[config.mk]
export PLATFORM = ihp-sg13g2
export DESIGN_NAME = serial_tx
export DESIGN_NICKNAME = d
export VERILOG_FILES = /design/src/rtl/serial_tx_pkg.sv /design/src/rtl/clk_edge_detect.sv /design/src/rtl/serial_tx.sv
export SDC_FILE = /design/constraint.sdc
export NUM_CORES = 1
export LEC_CHECK = 0
export ABC_AREA = 1
export BUFFER_PORTS_ARGS = -buffer_cell sg13g2_buf_2
export CORE_AREA = 18 18 86 89
export DETAILED_ROUTE_END_ITERATION = 10
export DIE_AREA = 0 0 104 107
export HOLD_SLACK_MARGIN = 0.02
export PLACE_DENSITY = 0.74
export SLEW_MARGIN = 10
export SYNTH_ARGS = -nofsm -noshare
export SYNTH_HDL_FRONTEND = slang
export SYNTH_SLANG_ARGS = --single-unit
[constraint.sdc]
create_clock -name in_clk -period 1.6 [get_ports in_clk]
set_input_delay 0.16 -clock in_clk [delete_from_list [all_inputs] [get_ports in_clk]]
set_output_delay 0.16 -clock in_clk [all_outputs]
set_load 0.02 [all_outputs]
[src/rtl/serial_tx_pkg.sv]
// Shared state type and sizing helper for the serial_tx shifter.
package serial_tx_pkg;

  typedef enum logic [1:0] {
    READY,
    WAIT,
    TRANSMIT
  } t_serial_tx_state;

  // Bit counter must reach BITS, the parity slot index when parity is compiled in.
  function automatic int cntWidth(input int bits);
    return $clog2(bits + 1);
  endfunction

endpackage

[src/rtl/clk_edge_detect.sv]
// Two-flop synchroniser/edge detector for the slow serial reference clock.
module clk_edge_detect (
  input  logic in_clk,
  input  logic in_rst,
  input  logic in_sig,
  output logic out_sig,
  output logic out_rise,
  output logic out_fall
);

  logic s0_q;
  logic s1_q;

  always_ff @(posedge in_clk or posedge in_rst) begin
    if (in_rst) begin
      s0_q <= 1'b0;
      s1_q <= 1'b0;
    end else begin
      s0_q <= in_sig;
      s1_q <= s0_q;
    end
  end

  assign out_sig  = s0_q;
  assign out_rise = ~s1_q & s0_q;
  assign out_fall = s1_q & ~s0_q;

endmodule

[src/rtl/serial_tx.sv]
// MSB-first serial shifter clocked by a slow reference; emits a gated serial clock.
// Define SERIAL_TX_PARITY_EN to append an even-parity bit after the data bits.
module serial_tx
  import serial_tx_pkg::*;
#(
  parameter int BITS                = 8,
  parameter bit SERIAL_CLK_INACTIVE = 1'b1
) (
  input  logic            in_clk,
  input  logic            in_rst,
  input  logic            in_serial_clk,
  input  logic            in_enable,
  input  logic [BITS-1:0] in_parallel,
  output logic            out_ready,
  output logic            out_busy,
  output logic            out_serial_clk,
  output logic            out_serial,
  output logic            out_word_finished
);

`ifdef SERIAL_TX_PARITY_EN
  localparam int NBITS = BITS + 1;
`else
  localparam int NBITS = BITS;
`endif
  localparam int            CntW    = cntWidth(BITS);
  localparam logic [CntW-1:0] LastBit = CntW'(NBITS - 1);

  t_serial_tx_state  state_q;
  logic [NBITS-1:0]  shiftReg_q;
  logic [CntW-1:0]   bitCount_q;
  logic              ready_q;
  logic              busy_q;
  logic              serialClk_q;
  logic              serial_q;
  logic              finished_q;

  logic              sclkLevel;
  logic              sclkRise;
  logic              sclkFall;
  logic [NBITS-1:0]  loadWord;

  clk_edge_detect u_edge (
    .in_clk   (in_clk),
    .in_rst   (in_rst),
    .in_sig   (in_serial_clk),
    .out_sig  (sclkLevel),
    .out_rise (sclkRise),
    .out_fall (sclkFall)
  );

  always_comb begin
`ifdef SERIAL_TX_PARITY_EN
    loadWord = {in_parallel, ^in_parallel};
`else
    loadWord = in_parallel;
`endif
  end

  // Outputs are registered from the synchronised level so data and clock keep their alignment.
  always_ff @(posedge in_clk or posedge in_rst) begin
    if (in_rst) begin
      state_q     <= READY;
      shiftReg_q  <= '0;
      bitCount_q  <= '0;
      ready_q     <= 1'b1;
      busy_q      <= 1'b0;
      serialClk_q <= SERIAL_CLK_INACTIVE;
      serial_q    <= 1'b0;
      finished_q  <= 1'b0;
    end else begin
      finished_q <= 1'b0;
      case (state_q)
        READY: begin
          ready_q     <= 1'b1;
          busy_q      <= 1'b0;
          serialClk_q <= SERIAL_CLK_INACTIVE;
          serial_q    <= 1'b0;
          if (in_enable) begin
            shiftReg_q <= loadWord;
            bitCount_q <= '0;
            ready_q    <= 1'b0;
            busy_q     <= 1'b1;
            state_q    <= WAIT;
          end
        end
        WAIT: begin
          serialClk_q <= SERIAL_CLK_INACTIVE;
          serial_q    <= 1'b0;
          if (sclkFall) begin
            serialClk_q <= sclkLevel;
            serial_q    <= shiftReg_q[NBITS-1];
            state_q     <= TRANSMIT;
          end
        end
        TRANSMIT: begin
          serialClk_q <= sclkLevel;
          if (sclkFall) begin
            shiftReg_q <= {shiftReg_q[NBITS-2:0], 1'b0};
            serial_q   <= shiftReg_q[NBITS-2];
          end else if (sclkRise) begin
            // The last rising edge still reaches the pin; idle levels follow one cycle later.
            if (bitCount_q == LastBit) begin
              finished_q <= 1'b1;
              if (in_enable) begin
                shiftReg_q <= loadWord;
                bitCount_q <= '0;
                state_q    <= WAIT;
              end else begin
                ready_q <= 1'b1;
                busy_q  <= 1'b0;
                state_q <= READY;
              end
            end else begin
              bitCount_q <= bitCount_q + 1'b1;
            end
          end
        end
        default: state_q <= READY;
      endcase
    end
  end

  assign out_ready         = ready_q;
  assign out_busy          = busy_q;
  assign out_serial_clk    = serialClk_q;
  assign out_serial        = serial_q;
  assign out_word_finished = finished_q;

endmodule

## After elaboration in Yosys (flattened, before gate mapping)

Cells that the tools add are included.

- Bits in registers: 21
- Word-level logic and storage cells: 73

- Add/subtract/negate cells: 1
- Equality and inequality tests: 12
- Mux-type cells: 38
- Bitwise logic cells: 4
- Reduce and logical (&&, ||, !) cells: 8

Operator list:

| kind | number |
|---|---|
| 2-to-1 mux 8 bit | 4 |
| 2-to-1 mux 1 bit | 18 |
| 2-to-1 mux 4 bit | 4 |
| one-hot mux 8 bit (2 select lines) | 1 |
| != test 2 bit, second input constant | 7 |
| 2-to-1 mux 2 bit | 5 |
| AND reduction 5 bit | 2 |
| one-hot mux 4 bit (2 select lines) | 1 |
| != test 3 bit, second input constant | 2 |
| one-hot mux 1 bit (3 select lines) | 2 |
| one-hot mux 2 bit (3 select lines) | 1 |
| AND reduction 3 bit | 2 |
| adder 4 x 1 -> 4 bit, second input constant | 1 |
| equality test 4 x 3 -> 1 bit, second input constant | 1 |
| one-hot mux 1 bit (2 select lines) | 2 |
| nonzero test 3 bit | 1 |
| bitwise AND 1 bit | 2 |
| equality test 2 x 1 -> 1 bit, second input constant | 1 |
| equality test 2 bit, second input constant | 1 |
| logical NOT 2 bit | 1 |
| inverter 1 bit | 2 |
| AND reduction 2 bit | 1 |
| nonzero test 2 bit | 1 |

## Logic depth before layout (Yosys ltp)

- Word-level depth: 5
- Depth in mapped cells: 9
- Gate-level depth less buffers: 9

## Hierarchy

From an unflattened synthesis, not the netlist that was laid out.

- Cells, all modules: 148
- Area, all modules: 2130.0 µm²

By module, submodules not included:

| module | instances | cells each | area an instance (µm²) | sequential area each (µm²) |
|---|---|---|---|---|
| serial_tx | 1 | 141 | 1990.3 | 930.8 |
| clk_edge_detect | 1 | 7 | 139.7 | 98.0 |

## Worst setup path before layout

OpenSTA, ideal clock, no wires.

- Path type: reg2reg
- From: register state_q[1]
- To: register shiftReg_q[1]
- Setup time: 118 ps
- Arrival time: 784 ps
- Required time: 1482 ps
- Setup slack: 698 ps
- Cell stages (with the launch flop): 8
- Path buffers: 1
- Clock period less this slack: 902 ps
- Cells stage by stage: dfrbpq_1 inv_4 nor2_2 nand2_2 buf_4 o21ai_1 nand3_1 nand2_1

- Word-level cells in the longest chain between the ends: 3
- Elaborated cells between the ends (all ways): 7

Ends and longest elaborated chain:

| item | RTL line | RTL |
|---|---|---|
| from (decl) | serial_tx.sv:29 | `t_serial_tx_state state_q;` |
| from (signal assigned) | serial_tx.sv:63 | `state_q <= READY;` |
| from (signal assigned) | serial_tx.sv:84 | `state_q <= WAIT;` |
| from (signal assigned) | serial_tx.sv:93 | `state_q <= TRANSMIT;` |
| equality test 2 bit or logical NOT 2 bit (tied branches) | serial_tx.sv:73 | `case (state_q)` |
| != test 3 bit (no line) or nonzero test 2 bit (tied branches) | n/a |  |
| AND reduction 3 bit (no line) | n/a |  |
| to (signal assigned) | serial_tx.sv:80 | `shiftReg_q <= loadWord;` |
| to (signal assigned) | serial_tx.sv:99 | `shiftReg_q <= {shiftReg_q[NBITS-2:0], 1'b0};` |
| to (signal assigned) | serial_tx.sv:106 | `shiftReg_q <= loadWord;` |
| to (decl) | serial_tx.sv:30 | `logic [NBITS-1:0] shiftReg_q;` |

Parallel ways exist; a longest one is shown, timed or not.
A chain may end at the register's enable or synchronous reset.

## Worst setup path in the final report

- From: register state_q[1]
- To: register shiftReg_q[2]

The elaborated chain is that of the path after synthesis.

==> impl_metrics.yaml <==
clock_tree:
  path_clk_slew_ps: 70
  h-tree-depth: 2
  cts-root-buf: "buf_2"
  cts_tree: "done"
  clock_sinks: 21
  cts_resized: 0
  cts_hold_buf: 0
  numCtsBuffers: 5
  clk_latency_ps: 200
  postCtsSetupRepairBufs: 0
  clk_path_buf_depth: 2
yosys:
  syn_nets: 154
  ys_warn_count: 1
  synth.top_cell.area_share_pct: 50.9
  seq_area_frac_synth_pct: 50.9
  synth_area_leaders: "dfrbpq_1 (51%), nand2_1 (14%), nand3_1 (5.4%)"
  synth_common_cells: "nand2_1 (38), dfrbpq_1 (21), inv_1 (17)"
  synth_cell_type_count: 19
  synth_cells: 142
  yosysTopAreaCell: "dfrbpq_1"
  synth.most_common_cell: "nand2_1"
  syn_area_per_cell_sq_um: 14.2
  synthesis.area_sq_mm: 0.00202
  yosys_most_used_dff: "dfrbpq_1"
  ys_seq_elements: 21
route:
  firstDrtPassIters: 4
  drc: 0
  ant_nets: 0
  vias: 899
  routedWlPerCell_um: 18.4
  vias_per_cell: 5.32
  drt-initial-drc-count: 44
  wl_um: 3110
sta:
  slew_headroom_pct: 91.3
  rsz0062_at_grt: "no"
  tightest_slew_ps: 219
  finalHoldViolations: 0
  skew_ps: 6.45
  setup_violations: 0
  max_freq_ghz: 0.902
  fanout_violations: 0
  tns_ps: 0
  layout_setup_ws_ps: 492
  drv_slew: 0
  finalCritPeriodShare_pct: 69.3
  finalCriticalPeriod_ps: 1110
power:
  peakVddDrop_v: 0.00896
  p_leak_nw: 156
  power_mw: 1.51
  power_density_mw_per_mm2: 673
worst_setup_path:
  worstPathArrival_ps: 1200
  path_class: "reg2reg"
  worstSetupEndpointType: "flip-flop"
  startpoint_type: "flip-flop"
  cp_max_fo: 8
  required_ps: 1690
floorplanning:
  dieWidth_um: 104
  start_util_pct: 43.9
  tap_cells: 0
  die_area_sq_mm: 0.0111
  placeableCoreArea_sq_mm: 0.00460
  ioPinCount: 17
  rows: 18
  chipHeight_um: 107
layout:
  layout.nets: 180
  layout.cells.non_filler: 169
  drive_gt1_share_pct: 20.7
  diodes: 0
  final_cell_area_sq_mm: 0.00224
  syn2layout_area_growth_pct: 10.9
placement:
  dp_cells: 161
  port_buffers: 16
  pre_cts_ws_ps: 528
  place_hpwl_um: 2410
  placed_area_sq_mm: 0.00218
  place_congestion: 0.479
flow_run:
  drv_cap: 0
hold_path:
  hp-class: "in2reg"
global_route:
  grt_max_degree: 9
  grt_util_all_layers_pct: 4.52
  grt_first_pass_wirelength_um: 5480
  grt_antenna_before_repair: 0
  grt_pass1_vias: 935
  gr-total-overflow: 0
run_status:
  outcome: "completed"
[power breakdown]
part           switching (mW)  internal (mW)
Sequential             0.0592          0.918
Combinational           0.211          0.133
Clock                   0.117         0.0682
[cells by family after synthesis]
kind of cell,synth area share (%)
AO/OA/AOI/OAI,10.2
buffers and inverters,6.65
flip-flops,50.9
AND/OR/NAND/NOR,32.2
[critical path, cell delays in order, from the launching register on]
cell and delay [ps]:
dfrbpq_1 240, inv_4 50, nor2_2 130, nand2_2 140, buf_1 160, o21ai_1 130, nand3_1 100, nand2_1 50
[metal layers]
layer / vias to the layer above / share of wire (%) / wire, um / track usage (%)
Metal5: - / 0 / 0 / 0
Metal4: 0 / 1.6 / 49 / 0
Metal1: 514 / - / - / -
Metal3: 6 / 45 / 1390 / 6.86
Metal2: 379 / 54 / 1670 / 12.0
[path summary, 6_finish.rpt]
path                                start              to  slack [ps]  depth (start not counted)
max                            state_q[1]   shiftReg_q[2]         490                          7
min                         in_serial_clk  u_edge.out_sig          50                          1
max reg2reg                    state_q[1]   shiftReg_q[2]         490                          7
min reg2reg                u_edge.out_sig     u_edge.s1_q         250                          0
max in group asynchronous          in_rst       out_ready         980                          3
min in group asynchronous          in_rst   shiftReg_q[0]         330                          2
[registers in the layout, summed over array words and instances, names as in the netlist]
signal             cells
out_serial             1
out_ready              1
u_edge.s1_q            1
state_q                2
out_busy               1
u_edge.out_sig         1
out_serial_clk         1
shiftReg_q             8
bitCount_q             4
out_word_finished      1
[area by class of cell]
class                   count  area, sq um
fillers                   286         2370
flip-flops and latches     21         1030
multi-input cells         100          856
repair buffers             21          181
inverters                  19          111
clock buffers               5         45.4
clock inverters             3         16.3
[per-stage QoR]
step                util, %  hold slack, ps
floorplan                 -             192
global placement       47.3             236
detailed placement     47.3             242
CTS                    48.6            44.5
global route           48.6            25.0
finish                 48.6            52.2
[cell usage in the layout (no fill, tap or decap)]
cell type and instances:
a21oi_2 2, o21ai_1 10, inv_1 20, and2_1 1, a21o_1 1, buf_1 5
inv_2 1, nand2_2 7, buf_2 21, dfrbpq_1 21, nand2b_1 8, nand3_1 12
inv_4 1, a21oi_1 7, nor2_2 3, or2_1 1, nand2_1 38, a22oi_1 1
nor2_1 9
(Power assumes the default switching activity.)
